[config.mk]
export PLATFORM = asap7
export DESIGN_NAME = btb_update_ctrl
export DESIGN_NICKNAME = d
export VERILOG_FILES = /design/src/rtl/btb_pkg.sv /design/src/rtl/btb_upd_fifo.sv /design/src/rtl/btb_update_ctrl_chk.sv /design/src/rtl/btb_update_ctrl.sv
export SDC_FILE = /design/constraint.sdc
export NUM_CORES = 1
export LEC_CHECK = 0
export ABC_AREA = 1
export BUFFER_PORTS_ARGS = -buffer_cell BUFx2_ASAP7_75t_R
export CORE_ASPECT_RATIO = 1.4
export CORE_MARGIN = 1
export CORE_UTILIZATION = 35
export CORNER = WC
export DETAILED_ROUTE_END_ITERATION = 16
export PLACE_DENSITY = 0.6
export SKIP_LAST_GASP = 1
export SLEW_MARGIN = 5
export SYNTH_ARGS = -nofsm -noshare
export SYNTH_HDL_FRONTEND = slang
export SYNTH_SLANG_ARGS = --single-unit
[constraint.sdc]
# times in ps, capacitances in fF
create_clock -name clk -period 755 [get_ports clk]
set_clock_uncertainty 20 [all_clocks]
set_input_delay 0 -clock clk [delete_from_list [all_inputs] [get_ports clk]]
set_output_delay 0 -clock clk [all_outputs]
set_load 10 [all_outputs]
[src/rtl/btb_pkg.sv]
// Shared types and sizes for the BTB write-side update engine.
//   PC_W        : PC / target width
//   INDEX_BITS  : set index width, index = pc[INDEX_BITS+1:2]
//   TAG_W       : tag width, tag = pc[PC_W-1:INDEX_BITS+2]
//   btb_upd_t   : one resolved branch waiting to be written into the BTB
//   upd_state_e : update FSM states
package btb_pkg;

   localparam int PC_W       = 32;
   localparam int INDEX_BITS = 3;
   localparam int TAG_W      = PC_W - INDEX_BITS - 2;

   typedef struct packed {
      logic [PC_W-1:0] pc;
      logic [PC_W-1:0] target;
      logic            taken;
   } btb_upd_t;

   typedef enum logic [1:0] {
      IDLE = 2'd0,
      RD   = 2'd1,
      CMP  = 2'd2,
      WR   = 2'd3
   } upd_state_e;

endpackage

[src/rtl/btb_upd_fifo.sv]
// Synchronous FIFO of pending BTB updates.
//   clk, rst : clock, synchronous active-high reset (empties the queue)
//   push_i   : enqueue data_i (ignored when full unless popping this cycle)
//   pop_i    : dequeue head (ignored when empty)
//   data_i   : entry to enqueue
//   data_o   : current head entry (valid when !empty_o)
//   empty_o  : queue holds no entries
//   full_o   : queue holds DEPTH entries
// A push and a pop may happen together even when full.
module btb_upd_fifo
   import btb_pkg::*;
#(
   parameter int DEPTH = 2
) (
   input  logic     clk,
   input  logic     rst,
   input  logic     push_i,
   input  logic     pop_i,
   input  btb_upd_t data_i,
   output btb_upd_t data_o,
   output logic     empty_o,
   output logic     full_o
);

   localparam int           PW     = $clog2(DEPTH);
   localparam logic [PW-1:0] PONE_C = PW'(1);
   localparam logic [PW:0]   CONE_C = (PW + 1)'(1);
   localparam logic [PW:0]   FULL_C = (PW + 1)'(DEPTH);

   btb_upd_t       mem_q [DEPTH];
   logic [PW-1:0]  wptr_q, wptr_d;
   logic [PW-1:0]  rptr_q, rptr_d;
   logic [PW:0]    cnt_q,  cnt_d;
   logic           do_push_s;
   logic           do_pop_s;

   assign empty_o   = (cnt_q == '0);
   assign full_o    = (cnt_q == FULL_C);
   assign do_pop_s  = pop_i && !empty_o;
   // When full, a push is only safe if the head leaves in the same cycle.
   assign do_push_s = push_i && (!full_o || do_pop_s);
   assign data_o    = mem_q[rptr_q];

   // Pointer and occupancy next-state.
   always_comb begin
      wptr_d = wptr_q;
      rptr_d = rptr_q;
      cnt_d  = cnt_q;
      if (do_push_s) begin
         wptr_d = wptr_q + PONE_C;
      end else begin
         wptr_d = wptr_q;
      end
      if (do_pop_s) begin
         rptr_d = rptr_q + PONE_C;
      end else begin
         rptr_d = rptr_q;
      end
      if (do_push_s && !do_pop_s) begin
         cnt_d = cnt_q + CONE_C;
      end else if (!do_push_s && do_pop_s) begin
         cnt_d = cnt_q - CONE_C;
      end else begin
         cnt_d = cnt_q;
      end
   end

   // Pointer and occupancy registers.
   always_ff @(posedge clk) begin
      if (rst) begin
         wptr_q <= '0;
         rptr_q <= '0;
         cnt_q  <= '0;
      end else begin
         wptr_q <= wptr_d;
         rptr_q <= rptr_d;
         cnt_q  <= cnt_d;
      end
   end

   // Storage; contents are don't-care while the slot is not occupied.
   always_ff @(posedge clk) begin
      if (do_push_s) begin
         mem_q[wptr_q] <= data_i;
      end
   end

endmodule

[src/rtl/btb_update_ctrl_chk.sv]
// Property checker for the BTB update engine.
//   clk, rst : clock, synchronous active-high reset
//   in_cmp_i : FSM is in the tag-compare state
//   hit0_i   : raw way0 tag match
//   hit1_i   : raw way1 tag match
//   wr_en_i  : BTB write strobe
//   lru_upd_i: LRU update strobe
module btb_update_ctrl_chk (
   input logic clk,
   input logic rst,
   input logic in_cmp_i,
   input logic hit0_i,
   input logic hit1_i,
   input logic wr_en_i,
   input logic lru_upd_i
);

   // A branch may live in at most one way of its set.
   a_no_dual_hit : assert property (@(posedge clk) disable iff (rst)
      in_cmp_i |-> !(hit0_i && hit1_i));

   // The LRU tracker is told about every write and nothing else.
   a_lru_with_wr : assert property (@(posedge clk) disable iff (rst)
      wr_en_i == lru_upd_i);

endmodule

[src/rtl/btb_update_ctrl.sv]
// EX-stage write-side engine of the 2-way set-associative BTB.
// Resolved branches are queued, then one at a time: read the indexed set,
// compare tags, choose a way (hit way, else lowest free way, else the LRU
// victim) and write the entry while notifying the LRU tracker.
//   ex_valid/ex_ready/ex_pc/ex_target/ex_taken : resolved branch input
//   rd_en/rd_index                             : BTB set read request
//   rd_valid/rd_tag0/rd_tag1/lru_bit           : read data, 1 cycle later
//   wr_en/wr_index/wr_way/wr_valid/wr_tag/wr_target : BTB write (registered)
//   lru_upd/lru_upd_index/lru_upd_hit0/1       : LRU touch (registered)
module btb_update_ctrl
   import btb_pkg::*;
#(
   parameter int PC_W       = btb_pkg::PC_W,
   parameter int INDEX_BITS = btb_pkg::INDEX_BITS,
   parameter int FIFO_DEPTH = 2,
   parameter int TAG_W      = PC_W - INDEX_BITS - 2
) (
   input  logic                  clk,
   input  logic                  rst,
   input  logic                  ex_valid,
   output logic                  ex_ready,
   input  logic [PC_W-1:0]       ex_pc,
   input  logic [PC_W-1:0]       ex_target,
   input  logic                  ex_taken,
   output logic                  rd_en,
   output logic [INDEX_BITS-1:0] rd_index,
   input  logic [1:0]            rd_valid,
   input  logic [TAG_W-1:0]      rd_tag0,
   input  logic [TAG_W-1:0]      rd_tag1,
   input  logic                  lru_bit,
   output logic                  wr_en,
   output logic [INDEX_BITS-1:0] wr_index,
   output logic                  wr_way,
   output logic                  wr_valid,
   output logic [TAG_W-1:0]      wr_tag,
   output logic [PC_W-1:0]       wr_target,
   output logic                  lru_upd,
   output logic [INDEX_BITS-1:0] lru_upd_index,
   output logic                  lru_upd_hit0,
   output logic                  lru_upd_hit1
);

   upd_state_e            state_q, state_d;
   btb_upd_t              hold_q, hold_d;
   btb_upd_t              enq_s, head_s;
   logic                  fifo_empty_s, fifo_full_s;
   logic                  fifo_push_s, fifo_pop_s;
   logic [INDEX_BITS-1:0] hold_index_s;
   logic [TAG_W-1:0]      hold_tag_s;
   logic                  raw_hit0_s, raw_hit1_s;
   logic                  hit0_s, hit1_s;
   logic                  do_wr_s;
   logic                  sel_way_s;
   logic                  unused_pc_lsb_s;

   logic                  wr_en_q, wr_en_d;
   logic [INDEX_BITS-1:0] wr_index_q, wr_index_d;
   logic                  wr_way_q, wr_way_d;
   logic                  wr_valid_q, wr_valid_d;
   logic [TAG_W-1:0]      wr_tag_q, wr_tag_d;
   logic [PC_W-1:0]       wr_target_q, wr_target_d;
   logic                  hit0_q, hit0_d;
   logic                  hit1_q, hit1_d;

   // ---------------- pending-update queue ----------------
   assign enq_s.pc     = ex_pc;
   assign enq_s.target = ex_target;
   assign enq_s.taken  = ex_taken;

   // The head leaves only while the FSM is idle; ex_ready also covers the
   // full-queue case where that pop frees a slot in the same cycle.
   assign fifo_pop_s  = (state_q == IDLE) && !fifo_empty_s;
   assign ex_ready    = !fifo_full_s || fifo_pop_s;
   assign fifo_push_s = ex_valid && ex_ready;

   btb_upd_fifo #(
      .DEPTH (FIFO_DEPTH)
   ) u_fifo (
      .clk     (clk),
      .rst     (rst),
      .push_i  (fifo_push_s),
      .pop_i   (fifo_pop_s),
      .data_i  (enq_s),
      .data_o  (head_s),
      .empty_o (fifo_empty_s),
      .full_o  (fifo_full_s)
   );

   // ---------------- holding register ----------------
   assign hold_index_s    = hold_q.pc[INDEX_BITS+1:2];
   assign hold_tag_s      = hold_q.pc[PC_W-1:INDEX_BITS+2];
   assign unused_pc_lsb_s = ^hold_q.pc[1:0];

   // Capture the queue head as it is popped.
   always_comb begin
      hold_d = hold_q;
      if (fifo_pop_s) begin
         hold_d = head_s;
      end else begin
         hold_d = hold_q;
      end
   end

   // Holding register storage.
   always_ff @(posedge clk) begin
      if (rst) begin
         hold_q <= '0;
      end else begin
         hold_q <= hold_d;
      end
   end

   // ---------------- tag compare and way selection ----------------
   assign raw_hit0_s = rd_valid[0] && (rd_tag0 == hold_tag_s);
   assign raw_hit1_s = rd_valid[1] && (rd_tag1 == hold_tag_s);
   // A double hit is resolved in favour of way0.
   assign hit0_s     = raw_hit0_s;
   assign hit1_s     = raw_hit1_s && !raw_hit0_s;

   // Write decision made in CMP; everything is zero outside that state.
   always_comb begin
      do_wr_s   = 1'b0;
      sel_way_s = 1'b0;
      if (state_q == CMP) begin
         if (hit0_s) begin
            do_wr_s   = 1'b1;
            sel_way_s = 1'b0;
         end else if (hit1_s) begin
            do_wr_s   = 1'b1;
            sel_way_s = 1'b1;
         end else if (hold_q.taken) begin
            do_wr_s = 1'b1;
            if (!rd_valid[0]) begin
               sel_way_s = 1'b0;
            end else if (!rd_valid[1]) begin
               sel_way_s = 1'b1;
            end else begin
               // lru_bit names the most recent way; replace the other one.
               sel_way_s = !lru_bit;
            end
         end else begin
            do_wr_s   = 1'b0;
            sel_way_s = 1'b0;
         end
      end else begin
         do_wr_s   = 1'b0;
         sel_way_s = 1'b0;
      end
   end

   // Next values of the registered write / LRU outputs.
   always_comb begin
      wr_en_d     = 1'b0;
      wr_index_d  = '0;
      wr_way_d    = 1'b0;
      wr_valid_d  = 1'b0;
      wr_tag_d    = '0;
      wr_target_d = '0;
      hit0_d      = 1'b0;
      hit1_d      = 1'b0;
      if (do_wr_s) begin
         wr_en_d     = 1'b1;
         wr_index_d  = hold_index_s;
         wr_way_d    = sel_way_s;
         // Not-taken only reaches here on a hit: that entry is invalidated.
         wr_valid_d  = hold_q.taken;
         wr_tag_d    = hold_tag_s;
         wr_target_d = hold_q.target;
         hit0_d      = hit0_s;
         hit1_d      = hit1_s;
      end else begin
         wr_en_d = 1'b0;
      end
   end

   // Output registers for the BTB write and LRU update ports.
   always_ff @(posedge clk) begin
      if (rst) begin
         wr_en_q     <= 1'b0;
         wr_index_q  <= '0;
         wr_way_q    <= 1'b0;
         wr_valid_q  <= 1'b0;
         wr_tag_q    <= '0;
         wr_target_q <= '0;
         hit0_q      <= 1'b0;
         hit1_q      <= 1'b0;
      end else begin
         wr_en_q     <= wr_en_d;
         wr_index_q  <= wr_index_d;
         wr_way_q    <= wr_way_d;
         wr_valid_q  <= wr_valid_d;
         wr_tag_q    <= wr_tag_d;
         wr_target_q <= wr_target_d;
         hit0_q      <= hit0_d;
         hit1_q      <= hit1_d;
      end
   end

   assign wr_en         = wr_en_q;
   assign wr_index      = wr_index_q;
   assign wr_way        = wr_way_q;
   assign wr_valid      = wr_valid_q;
   assign wr_tag        = wr_tag_q;
   assign wr_target     = wr_target_q;
   assign lru_upd       = wr_en_q;
   assign lru_upd_index = wr_index_q;
   assign lru_upd_hit0  = hit0_q;
   assign lru_upd_hit1  = hit1_q;

   // ---------------- FSM ----------------
   // State register.
   always_ff @(posedge clk) begin
      if (rst) begin
         state_q <= IDLE;
      end else begin
         state_q <= state_d;
      end
   end

   // Next-state logic.
   always_comb begin
      state_d = state_q;
      case (state_q)
         IDLE: begin
            if (!fifo_empty_s) begin
               state_d = RD;
            end else begin
               state_d = IDLE;
            end
         end
         RD:  state_d = CMP;
         CMP: begin
            if (do_wr_s) begin
               state_d = WR;
            end else begin
               state_d = IDLE;
            end
         end
         WR:      state_d = IDLE;
         default: state_d = IDLE;
      endcase
   end

   // Read-request outputs.
   always_comb begin
      rd_en    = 1'b0;
      rd_index = '0;
      case (state_q)
         RD: begin
            rd_en    = 1'b1;
            rd_index = hold_index_s;
         end
         default: begin
            rd_en    = 1'b0;
            rd_index = '0;
         end
      endcase
   end

   btb_update_ctrl_chk u_chk (
      .clk       (clk),
      .rst       (rst),
      .in_cmp_i  (state_q == CMP),
      .hit0_i    (raw_hit0_s),
      .hit1_i    (raw_hit1_s),
      .wr_en_i   (wr_en_q),
      .lru_upd_i (wr_en_q)
   );

endmodule

-- Word level (Yosys, flattened, before mapping)
Memories as Yosys holds them, arrays and structs flattened. A register that Yosys moved wholly into a read port is not among the register bits.
Cells that the tools add are included.
- add/subtract/negate cells: 4
- $mul: 0
- div/mod/pow operators: 0
- $lt $le $gt $ge: 0
- equality and inequality tests: 6
- shifts and indexed selects: 0
- multiplexer cells: 18
- bitwise gates (word level): 2
- reduce and logical (&&, ||, !) cells: 22
- operator list (cell ; count):
    $eq 27x27->1 ; 2
    $mux 1 ; 13
    $logic_and 1x1->1 ; 9
    $pmux 2 s4 ; 1
    $eq 2x2->1 const B ; 3
    $logic_not 1->1 ; 6
    $mux 2 ; 3
    $logic_not 2->1 ; 2
    $reduce_or 4->1 ; 1
    $mux 3 ; 1
    $add 1x1->1 const B ; 2
    $add 2x1->2 const B ; 1
    $eq 2x1->1 const B ; 1
    $logic_or 1x1->1 ; 2
    $not 1->1 ; 2
    $reduce_bool 2->1 ; 1
    $reduce_or 2->1 ; 1
    $sub 2x1->2 const B ; 1
- bits in registers: 73
- bits in latches: 0
- RAM bits: 130
- ROM bits: 0
- memories: 1
- memory list (name ; words ; width ; read ports ; clocked after Yosys merged registers in ; wr ports ; line ; RTL):
    u_fifo.mem_q ; 2 ; 65 ; 1 ; 1 ; 1 ; btb_upd_fifo.sv:30 ; btb_upd_t mem_q [DEPTH];

-- Longest topological paths before layout
Gate-level depths: netlist of run 1.
- depth in word-level cells: 10
- depth in mapped cells: 12
- depth with buffers taken out: 9

-- Hierarchy
Synthesis of run 1 repeated with hierarchy kept, for this count alone.
- cell total of the unflattened synthesis: 1385
- area, all modules: 181.113 µm²
- by module, submodules not included (module ; instances ; cells each ; area an instance (µm²) ; seq. area each (µm²)):
    btb_update_ctrl ; 1 ; 722 ; 92.481 ; 38.491
    btb_upd_fifo ; 1 ; 663 ; 88.632 ; 39.366

-- Worst setup path before layout of run 1
OpenSTA, ideal clock, no wires.
- path kind: reg2reg
- from: register u_fifo.cnt_q[0]
- to: memory u_fifo.mem_q[1][59] in the netlist's numbering
- library setup time: 28.2 ps
- arrival time: 437.5 ps
- setup slack: 269.3 ps
- cell stages (with the launch flop): 11
- path buffers: 2
- clock period less this slack: 485.7 ps
- cell sequence: DFFHQNx1 > INVx2 > NOR2x1 > NAND2x2 > AND2x4 > INVx1 > OR2x2 > BUFx6f > BUFx2 > NAND2x1 > OA21x2
- longest elaborated chain between the ends: 8
- elaborated cells between the ends (all ways): 12
- those cells by class: eq/ne: 1; mux: 2; reduce/logical: 9
- ends and longest elaborated chain (element ; line ; RTL):
    start: declaration ; btb_upd_fifo.sv:33 ; logic [PW:0] cnt_q, cnt_d;
    start signal: assignment ; btb_upd_fifo.sv:77 ; cnt_q <= cnt_d;
    $logic_not 2->1 ; btb_upd_fifo.sv:37 ; assign empty_o = (cnt_q == '0);
    $logic_not 1->1 ; btb_update_ctrl.sv:72 ; assign fifo_pop_s = (state_q == IDLE) && !fifo_empty_s;
    $logic_and 1x1->1 ; btb_update_ctrl.sv:72 ;
    $logic_or 1x1->1 (*) ; btb_update_ctrl.sv:73 ; assign ex_ready = !fifo_full_s || fifo_pop_s;
    named net ex_ready ; btb_update_ctrl.sv:21 ; output logic ex_ready,
    $logic_and 1x1->1 (*) ; btb_update_ctrl.sv:74 ; assign fifo_push_s = ex_valid && ex_ready;
    $logic_and 1x1->1 (*) ; btb_upd_fifo.sv:41 ; assign do_push_s = push_i && (!full_o || do_pop_s);
    $mux 1 (*) ; btb_upd_fifo.sv:83 ; if (do_push_s) begin
    $mux 1 (implied by the code) (*) ; btb_upd_fifo.sv:84 ; mem_q[wptr_q] <= data_i;
    end: declaration ; btb_upd_fifo.sv:30 ;
Mark *: on every way through the listed nets, which the timed path passes. The rest lies on a longest branch.

-- Final worst setup path of run 1
- from: register, netlist name hold_q[49]
- to: register wr_target_q[14], in the netlist wr_target[14]
- longest elaborated chain between the ends: 9
- elaborated cells between the ends (all ways): 11
- those cells by class: eq/ne: 2; mux: 3; bitwise: 1; reduce/logical: 5
- ends and longest elaborated chain (element ; line ; RTL):
    $eq 27x27->1 ; btb_update_ctrl.sv:114 ; assign raw_hit0_s = rd_valid[0] && (rd_tag0 == hold_tag_s);
    $logic_and 1x1->1 ; btb_update_ctrl.sv:114 ;
    $logic_not 1->1 ; btb_update_ctrl.sv:118 ; assign hit1_s = raw_hit1_s && !raw_hit0_s;
    $logic_and 1x1->1 ; btb_update_ctrl.sv:118 ;
    $mux 1 ; btb_update_ctrl.sv:128 ; end else if (hit1_s) begin
    $mux 1 (*) ; btb_update_ctrl.sv:125 ; if (hit0_s) begin
    $mux 1 (*) ; btb_update_ctrl.sv:124 ; if (state_q == CMP) begin
    $not 1->1 (no line) (*) ; -- ;
    $reduce_or 2->1 (no line) (*) ; -- ;
    end signal: assignment ; btb_update_ctrl.sv:193 ; wr_target_q <= wr_target_d;
    end: declaration ; btb_update_ctrl.sv:61 ; logic [PC_W-1:0] wr_target_q, wr_target_d;
Mark *: on every way between the ends. The rest lies on a longest branch, timed or not.
A chain may end at the register's enable or synchronous reset.

==> results of run 1 <==
[path summary, 6_finish.rpt]
kind                                        end  slack (ps)
worst max register to register    wr_target[14]         152
worst min register to register    wr_target[19]          52
worst max-delay path              wr_target[14]         152
worst min-delay path            u_fifo.cnt_q[1]           3
[worst reg2reg max path: stages, from the launching register on]
cell and delay (ps):
DFFHQNx1 121, XOR2x2 65, NAND2x1 24, NOR3x1 22, BUFx2 34, NAND3x1 25, BUFx2 37, NOR2x1 21
OAI21x1 34, BUFx2 126, NOR2x1 60
[cell usage in the layout, fill, tap and decap left out, types with 2 or more instances in the layout]
cell / synthesis / final
OAI22x1: 11 / 11
DFFHQNx3: 0 / 2
OR2x2: 3 / 3
XOR2x2: 13 / 13
OAI21x1: 12 / 12
INVx1: 149 / 148
OA211x2: 13 / 13
BUFx2: 73 / 560
DFFHQNx1: 262 / 260
AND2x2: 7 / 7
NAND2x2: 3 / 3
AOI22x1: 6 / 6
AND3x1: 56 / 56
NAND3x1: 2 / 2
BUFx3: 12 / 5
INVx2: 2 / 2
INVx3: 0 / 3
NAND2x1: 168 / 168
BUFx6f: 3 / 4
AO21x1: 100 / 99
NOR2x1: 98 / 98
NOR2x2: 27 / 27
BUFx8: 0 / 3
NOR3x1: 3 / 3
AOI21x1: 51 / 51
OA21x2: 133 / 133
OR3x1: 15 / 15
BUFx16f: 0 / 14
XNOR2x2: 8 / 8
[metal layers]
metal,vias up,share of wire [%]
M1,4895,-
M2,6235,41
M5,0,2.7
M7,-,0
M3,470,49
M4,88,7.9
M6,0,0
[area by class of cell]
class / instances / area (um2)
fillers: 2399 / 253
flip-flops and latches: 262 / 76.5
multi-input cells: 731 / 72.9
repair buffers: 569 / 41.9
inverters: 151 / 6.68
clock buffers: 21 / 5.85
well taps: 188 / 5.48
clock inverters: 5 / 0.700
[cells by family (layout without fill, tap and decap cells)]
| group | after synthesis | count (layout) |
|---|---|---|
| flops | 262 | 262 |
| compound gates | 327 | 327 |
| simple gates | 383 | 383 |
| xor+xnor | 21 | 21 |
| buf+inv | 245 | 746 |
[state kept, by name (all words and copies together), names as in the netlist]
register       cells
lru_upd            1
lru_upd_hit1       1
hold_index_s       3
lru_upd_hit0       1
wr_tag            27
lru_upd_index      3
u_fifo.wptr_q      1
state_q            2
u_fifo.cnt_q       2
hold_q            60
wr_target         32
u_fifo.mem_q     126
wr_way             1
u_fifo.rptr_q      1
wr_valid           1
[report_power, final]
group	internal [mW]	switching [mW]	total, mW
combinational	0.235	0.231	0.467
sequential	0.457	0.0709	0.529
clock	0.131	0.114	0.245
==> results.toml, run 1 <==
[outcome]
status = "finished, final reports clean"

[finish]
final_area_um2 = 210
final-instance-count-excl-fill = 1927
area_delta_synth_final_pct = 28.1
fin_util_pct = 45.3
n_antenna_cell = 0
drive_above_1_share_pct = 46.5
nNetsFinal = 1856

[sta]
setup_violations = 0
relSlewSlack_pct = 14.7
min_period_over_period_pct = 79.8
hold_ws_ps = 2.81
rsz0062_at_grt = "no"
max_clock_freq_mhz = 1660
worstMarginPinSlew_ps = 273
hold_viol = 0
min_period_ps = 603
setup_slack_ps = 152
tns_ps = 0
maxSlewViolCount = 0

[clock_tree]
cts.sinks = 262
cts_tree = "done"
cts_hold_buf = 315
root_buffer = "BUFx8"
cts_resized = 0
clockBufferDepth = 3
cts_buffers = 16
insertion_delay_ps = 122
post-cts-setup-buffers = 0
clk_pin_slew_ps = 25
htreeDepth = 1

[synth]
synthCells = 1238
synth-simple-area-share_pct = 21.8
syn_nets = 1363
yosysSeqAreaShare_pct = 46.6
yosysWarningCount = 1
synth.area.top_cells = "DFFHQNx1, NAND2x1, OA21x2"
netlist.area_leader.share_pct = 46.6
synth_area_um2 = 164
yosysMostFrequentCell = "DFFHQNx1"
ys_seq_elements = 262
synth_top_flop_cell = "DFFHQNx1"
synth_area_per_cell_um2 = 0.132
async_flop_share_pct = 0
synth_top_area_cell = "DFFHQNx1"
synth_commonest_cells = "DFFHQNx1, NAND2x1, INVx1"
synth_xor_area_share_pct = 2.06
synth_compound_area_share_pct = 20.7
ys_types = 29
synthAdderAreaFrac_pct = 0
synth_comb_area_leader = "simple AND/OR/NAND/NOR gates"

[detailed_routing]
ant_nets = 0
drt-initial-drc-count = 125
wl_per_cell_um = 1.90
wl_m2_um = 1500
drt_wl_total_um = 3670
drt_first_pass_iters = 3
drc = 0
route.m3.wl_um = 1780
wl_m4_um = 289
vias = 11700
routed_via_density = 6.07

[worst_setup_path]
reg2reg_depth = 10
startpoint_type = "register"
cp_slowest_stage_delay_ps = 126
path_common_cell = "BUFx2"
crit_type = "register to register"
reg2reg_from = "hold_q[49]"
path_depth = 10
cp_cell_sequence = "XOR2x2 > NAND2x1 > NOR3x1 > BUFx2 > NAND3x1 > BUFx2 > NOR2x1 > OAI21x1 > BUFx2 > NOR2x1"
end_kind = "register"
crit_family = "buffers and inverters"
crit_fanout = 23
required_ps = 841
crit_slowest_cell = "BUFx2"
crit_path_start = "hold_q[49]"
worst-path-buf-inv = 3
arrival_ps = 689

[floorplanning]
fp.dieArea_um2 = 560
start_util_pct = 35.4
core-area_um2 = 463
num_rows = 94
die_width_um = 20.3
die_h_um = 27.6
pin_count = 201

[placed_design]
place_congestion = 0.564
port-buffer-count = 198
dp.cells = 1547
dp_hpwl_um = 2460
placed_area_um2 = 178
dpl_worst_slack_ps = 189

[grt]
use_m4_pct = 1.77
m2_usage_pct = 17.8
use_m3_pct = 16.3
grt-busiest-layer = "M2"
grt_pass1_vias = 11100
track_usage_pct = 7.77
overflow = 0
grt_pass1_wl_um = 5610
grt_max_degree = 50

[min_path]
hold_path_depth = 7
hp-class = "input port to register"
hp-start = "ex_valid"

[power]
power.density_mw_per_mm2 = 5910
power_mw = 1.24
ir_drop_uv = 1860
p_leak_nw = 2440

[run]
drv_cap = 0
No activity file was read; power rests on OpenSTA's default activity.
==> inputs of run 2 (changes only) <==
Clock period 755 ps to 615 ps, I/O delays scaled along.
==> run 2 against run 1 <==
Core utilization up 0.17 points; critical path depth unchanged; largest cell class unchanged; non-clock buffer count up 12; largest power group unchanged; register-to-register slack worse by 110 ps; critical endpoint is now u_fifo.mem_q[1][24]; routed wire length up 0.33%; clock-buffer cell count up 3; sequential power up 21%; worst hold slack better by 2.3 ps; maximum frequency up 6.0%.
==> results.toml, run 2 (same netlist as run 1, synthesis figures left out) <==
[finish]
largest_reg_flops = 126
top_register = "u_fifo.mem_q"
n_antenna_cell = 0
layout_common_cells = "BUFx2, DFFHQNx1, NAND2x1, INVx1, OA21x2"
area_delta_synth_final_pct = 28.6
nNetsFinal = 1868
final_common_cell = "BUFx2"
final-instance-count-excl-fill = 1941
drive_above_1_share_pct = 46.9

[sta]
rsz0062_at_grt = "no"
tns_ps = 0
relSlewSlack_pct = 18.8
maxSlewViolCount = 0
min_period_over_period_pct = 92.5
hold_viol = 0
min_period_ps = 569
max_clock_freq_mhz = 1760
worstMarginPinSlew_ps = 260
setup_violations = 0

[power]
ir_drop_uv = 2330
p_leak_nw = 2470
power.density_mw_per_mm2 = 7210

[floorplanning]
num_rows = 94
pin_count = 201
die_h_um = 27.6
fp.dieArea_um2 = 560
start_util_pct = 35.4
die_width_um = 20.3
core-area_um2 = 463

[run]
drv_cap = 0

[worst_setup_path]
startpoint_type = "register"
reg2reg_depth = 10
reg2reg_from = "u_fifo.cnt_q[0]"
crit_slowest_cell = "DFFHQNx1"
required_ps = 696
arrival_ps = 650
cp_cell_sequence = "INVx2 > NOR2x1 > NAND2x2 > AND2x4 > INVx1 > OR2x2 > BUFx5 > NAND2x1 > OA21x2 > BUFx2"
r2r_slack_ps = 46
worst_r2r_endpoint = "u_fifo.mem_q[1][24]"
end_kind = "register"
crit_fanout = 36
cp_slowest_stage_delay_ps = 96
crit_type = "register to register"

[detailed_routing]
routed_via_density = 6.06
drt_wl_total_um = 3680
ant_nets = 0
drt_first_pass_iters = 4
wl_per_cell_um = 1.90
vias = 11800
drt-initial-drc-count = 149
drc = 0

[min_path]
hp-class = "input port to register"
worst_hold_path.endpoint = "u_fifo.mem_q[0][36]"
hp-start = "ex_pc[3]"
hold_path_depth = 6

[outcome]
status = "finished, final reports clean"

[clock_tree]
cts_buffers = 16
root_buffer = "BUFx8"
htreeDepth = 1
clockBufferDepth = 3
cts.sinks = 262
cts_tree = "done"
insertion_delay_ps = 121
clk_pin_slew_ps = 25

[grt]
overflow = 0
grt_max_degree = 65
grt_pass1_wl_um = 5630
track_usage_pct = 7.76
grt_pass1_vias = 11200

[placed_design]
port-buffer-count = 198
dp.cells = 1553
place_congestion = 0.555
dp_hpwl_um = 2500
[run 2: changes by cell type in the layout (fill, tap and decap cells not counted), sizes merged]
cell and change:
BUF +15, CKINVDC -1
[run 2: layout make-up]
type	instances	area, um2
timing repair buffer	581	43.1
fill	2363	253
tap	188	5.48
sequential	262	76.5
inverter	151	6.68
clock inverter	4	0.365
clock buffer	24	5.74
multi-input combinational	731	72.9
[run 2: power by group]
| group | switching (mW) | internal, mW |
|---|---|---|
| clock | 0.137 | 0.152 |
| combinational | 0.293 | 0.293 |
| sequential | 0.0790 | 0.562 |
| total | 0.509 | 1.01 |
[run 2: metrics by stage]
step                      power (mW)  area, um2  worst slack, ps  hold WS (ps)  util (%)
after floorplan                 1.12        164              129         -6.78         -
after global placement          1.18        178             85.7          24.3      38.5
after detailed placement        1.18        178             80.5          24.7      38.5
after CTS                       1.52        208             56.2         -74.1      44.8
after global routing            1.57        211             28.4        0.0784      45.5
final                           1.52        211             46.2          5.07      45.5
[run 2: layer usage]
layer | global-route usage [%] | wire length, um | vias to the layer above
M5 | 1.64 | 89 | 0
M2 | 17.9 | 1500 | 6300
M7 | 0 | 0 | -
M1 | - | - | 4921
M6 | 0 | 0 | 0
M3 | 16.3 | 1800 | 456
M4 | 1.81 | 294 | 81
[run 2: worst max-delay path by stage]
| stage | start | to | slack (ps) | cells after the start |
|---|---|---|---|---|
| 5_1_grt | u_fifo.cnt_q[0] | u_fifo.mem_q[1][24] | 28 | 10 |
| 3_5_place_dp | u_fifo.cnt_q[0] | u_fifo.mem_q[1][26] | 81 | 9 |
| 2_1_floorplan | u_fifo.cnt_q[0] | u_fifo.mem_q[1][59] | 129 | 10 |
| 4_1_cts | u_fifo.cnt_q[0] | u_fifo.mem_q[1][36] | 56 | 10 |
| 6_report | u_fifo.cnt_q[0] | u_fifo.mem_q[1][24] | 46 | 10 |
| 3_3_place_gp | u_fifo.cnt_q[0] | u_fifo.mem_q[1][26] | 86 | 9 |
[run 2: critical path, delay by kind of cell (launching register included)]
kind	cells	cell delay [ps]
simple gates	5	211
buf+inv	4	167
flops	1	96
compound gates	1	36
[run 2: repair_timing]
item                                   CTS  global route
endpoints found under the hold margin  162            57
setup buffers                            0             0
gates resized for setup                  0             0
hold buffers                           317            43
==> inputs of run 3 (changes only) <==
Settings changed: CORE_UTILIZATION 35 to 40, PLACE_DENSITY 0.6 to 0.66.
==> run 3 against run 2 <==
The run now ends with hold timing unresolved; critical endpoint is now wr_target[10]; cell count down 1.3%; critical path type unchanged; register-to-register slack worse by 17 ps; sequential share of layout area up 0.34 points; sequential power about the same; global-route usage up 0.97 points; worst setup slack worse by 17 ps; design area down 0.92%; clock-buffer cell count down 4; first-iteration DRC count up 36%; core utilization up 6.0 points.
==> results.toml, run 3 (same netlist as run 1, synthesis figures left out) <==
[power]
power_mw = 1.49
p_sw_mw = 0.504
internal_power_mw = 0.983
switching_share_pct = 33.8
power.density_mw_per_mm2 = 7130
p_leak_nw = 2430
clock_power_share_pct = 17.9
power.combinational.fraction_pct = 39.0
ir_drop_uv = 3180
power_frac_seq_pct = 43.1

[detailed_routing]
wl_m2_um = 1460
drt_wl_total_um = 3660
drt_first_pass_iters = 4
route.m3.wl_um = 1850
wl_m4_um = 255
vias = 11800
ant_nets = 0
drt-initial-drc-count = 202
drc = 0
wl_per_cell_um = 1.91
routed_via_density = 6.18

[worst_setup_path]
required_ps = 701
cp_slowest_stage_delay_ps = 124
crit_type = "register to register"
end_kind = "register"
crit_fanout = 20
crit_slowest_cell = "DFFHQNx1"
startpoint_type = "register"
worst-path-buf-inv = 3
arrival_ps = 671
crit_family = "buffers and inverters"
cp_cell_sequence = "XOR2x2 > NAND2x1 > NOR3x1 > BUFx2 > NAND3x1 > BUFx2 > NOR2x1 > OAI21x1 > BUFx3 > NOR2x1"

[min_path]
hp-class = "input port to register"

[clock_tree]
cts_hold_buf = 313
cts_tree = "done"
cts.sinks = 262
root_buffer = "BUFx8"
clockBufferDepth = 3
htreeDepth = 1
insertion_delay_ps = 122
cts_resized = 0
post-cts-setup-buffers = 0
cts_buffers = 15
clk_pin_slew_ps = 23

[finish]
layout_common_cells = "BUFx2, DFFHQNx1, NAND2x1, INVx1, OA21x2"
area_delta_synth_final_pct = 27.4
final_area_um2 = 209
nNetsFinal = 1856
final_common_cell = "BUFx2"
drive_above_1_share_pct = 46.5
n_antenna_cell = 0
top_register = "u_fifo.mem_q"
largest_reg_flops = 126

[grt]
overflow = 0
grt_pass1_vias = 11200
grt_max_degree = 86
grt_pass1_wl_um = 5590
track_usage_pct = 8.73

[sta]
setup_slack_ps = 29.4
tns_ps = 0
rsz0062_at_grt = "no"
maxSlewViolCount = 0
hold_ws_ps = -1.49
hold_viol = 2
setup_violations = 0
min_period_ps = 586
max_clock_freq_mhz = 1710
relSlewSlack_pct = 20.5
worstMarginPinSlew_ps = 254
min_period_over_period_pct = 95.2

[outcome]
violations = "hold timing"
status = "complete, but fails checks"

[run]
drv_cap = 0

[placed_design]
port-buffer-count = 198
place_congestion = 0.544
placed_area_um2 = 178
dpl_worst_slack_ps = 78.6
dp_hpwl_um = 2390

[floorplanning]
die_h_um = 25.9
fp.dieArea_um2 = 496
num_rows = 88
pin_count = 201
core-area_um2 = 405
start_util_pct = 40.4
die_width_um = 19.1
## run 3: path summary, 6_finish.rpt
check        startpoint            end  slack (ps)  cells after the start
max reg2reg  hold_q[49]  wr_target[10]          29                     10
max          hold_q[49]  wr_target[10]          29                     10
min          rd_tag1[7]   lru_upd_hit1          -1                      7
min reg2reg  hold_q[14]  wr_target[13]          44                      1
## run 3: through the flow
stage          util (%)  hold WS (ps)  instances
2_1_floorplan         -         -6.78       1238
3_3_place_gp       43.8          24.3       1538
3_5_place_dp       43.8          24.8       1538
4_1_cts            50.8         -74.2       1876
5_1_grt            51.5          1.11       1915
6_report           51.5         -1.49       1915
## run 3: area by class of cell
| type | instances | area, um2 |
|---|---|---|
| Clock buffer | 20 | 4.91 |
| Clock inverter | 5 | 0.685 |
| Fill cell | 2087 | 197 |
| Inverter | 151 | 6.68 |
| Multi-Input combinational cell | 731 | 72.9 |
| Sequential cell | 262 | 76.5 |
| Tap cell | 176 | 5.13 |
| Timing Repair Buffer | 570 | 42.0 |
## run 3: per-layer routing
metal | up-vias | share of wire, % | GRT usage, %
M7 | - | 0 | 0
M6 | 0 | 0 | 0
M5 | 0 | 2.4 | 1.83
M4 | 77 | 7.0 | 1.71
M3 | 526 | 51 | 19.1
M2 | 6343 | 40 | 19.4
M1 | 4895 | - | -
## run 3: power by group through the flow
stage	Sequential (mW)	Combinational, mW	Clock (mW)
3_3_place_gp	0.654	0.519	0
4_1_cts	0.642	0.577	0.271
3_5_place_dp	0.655	0.522	0
6_report	0.641	0.581	0.267
5_1_grt	0.647	0.612	0.283
2_1_floorplan	0.637	0.487	0
## run 3: tightest hold or removal path, stage by stage
cell and delay, ps:
BUFx2 24, AOI211x1 25, NAND2x1 15, NOR2x1 17
NAND2x1 25, NOR2x1 23, AND3x1 26
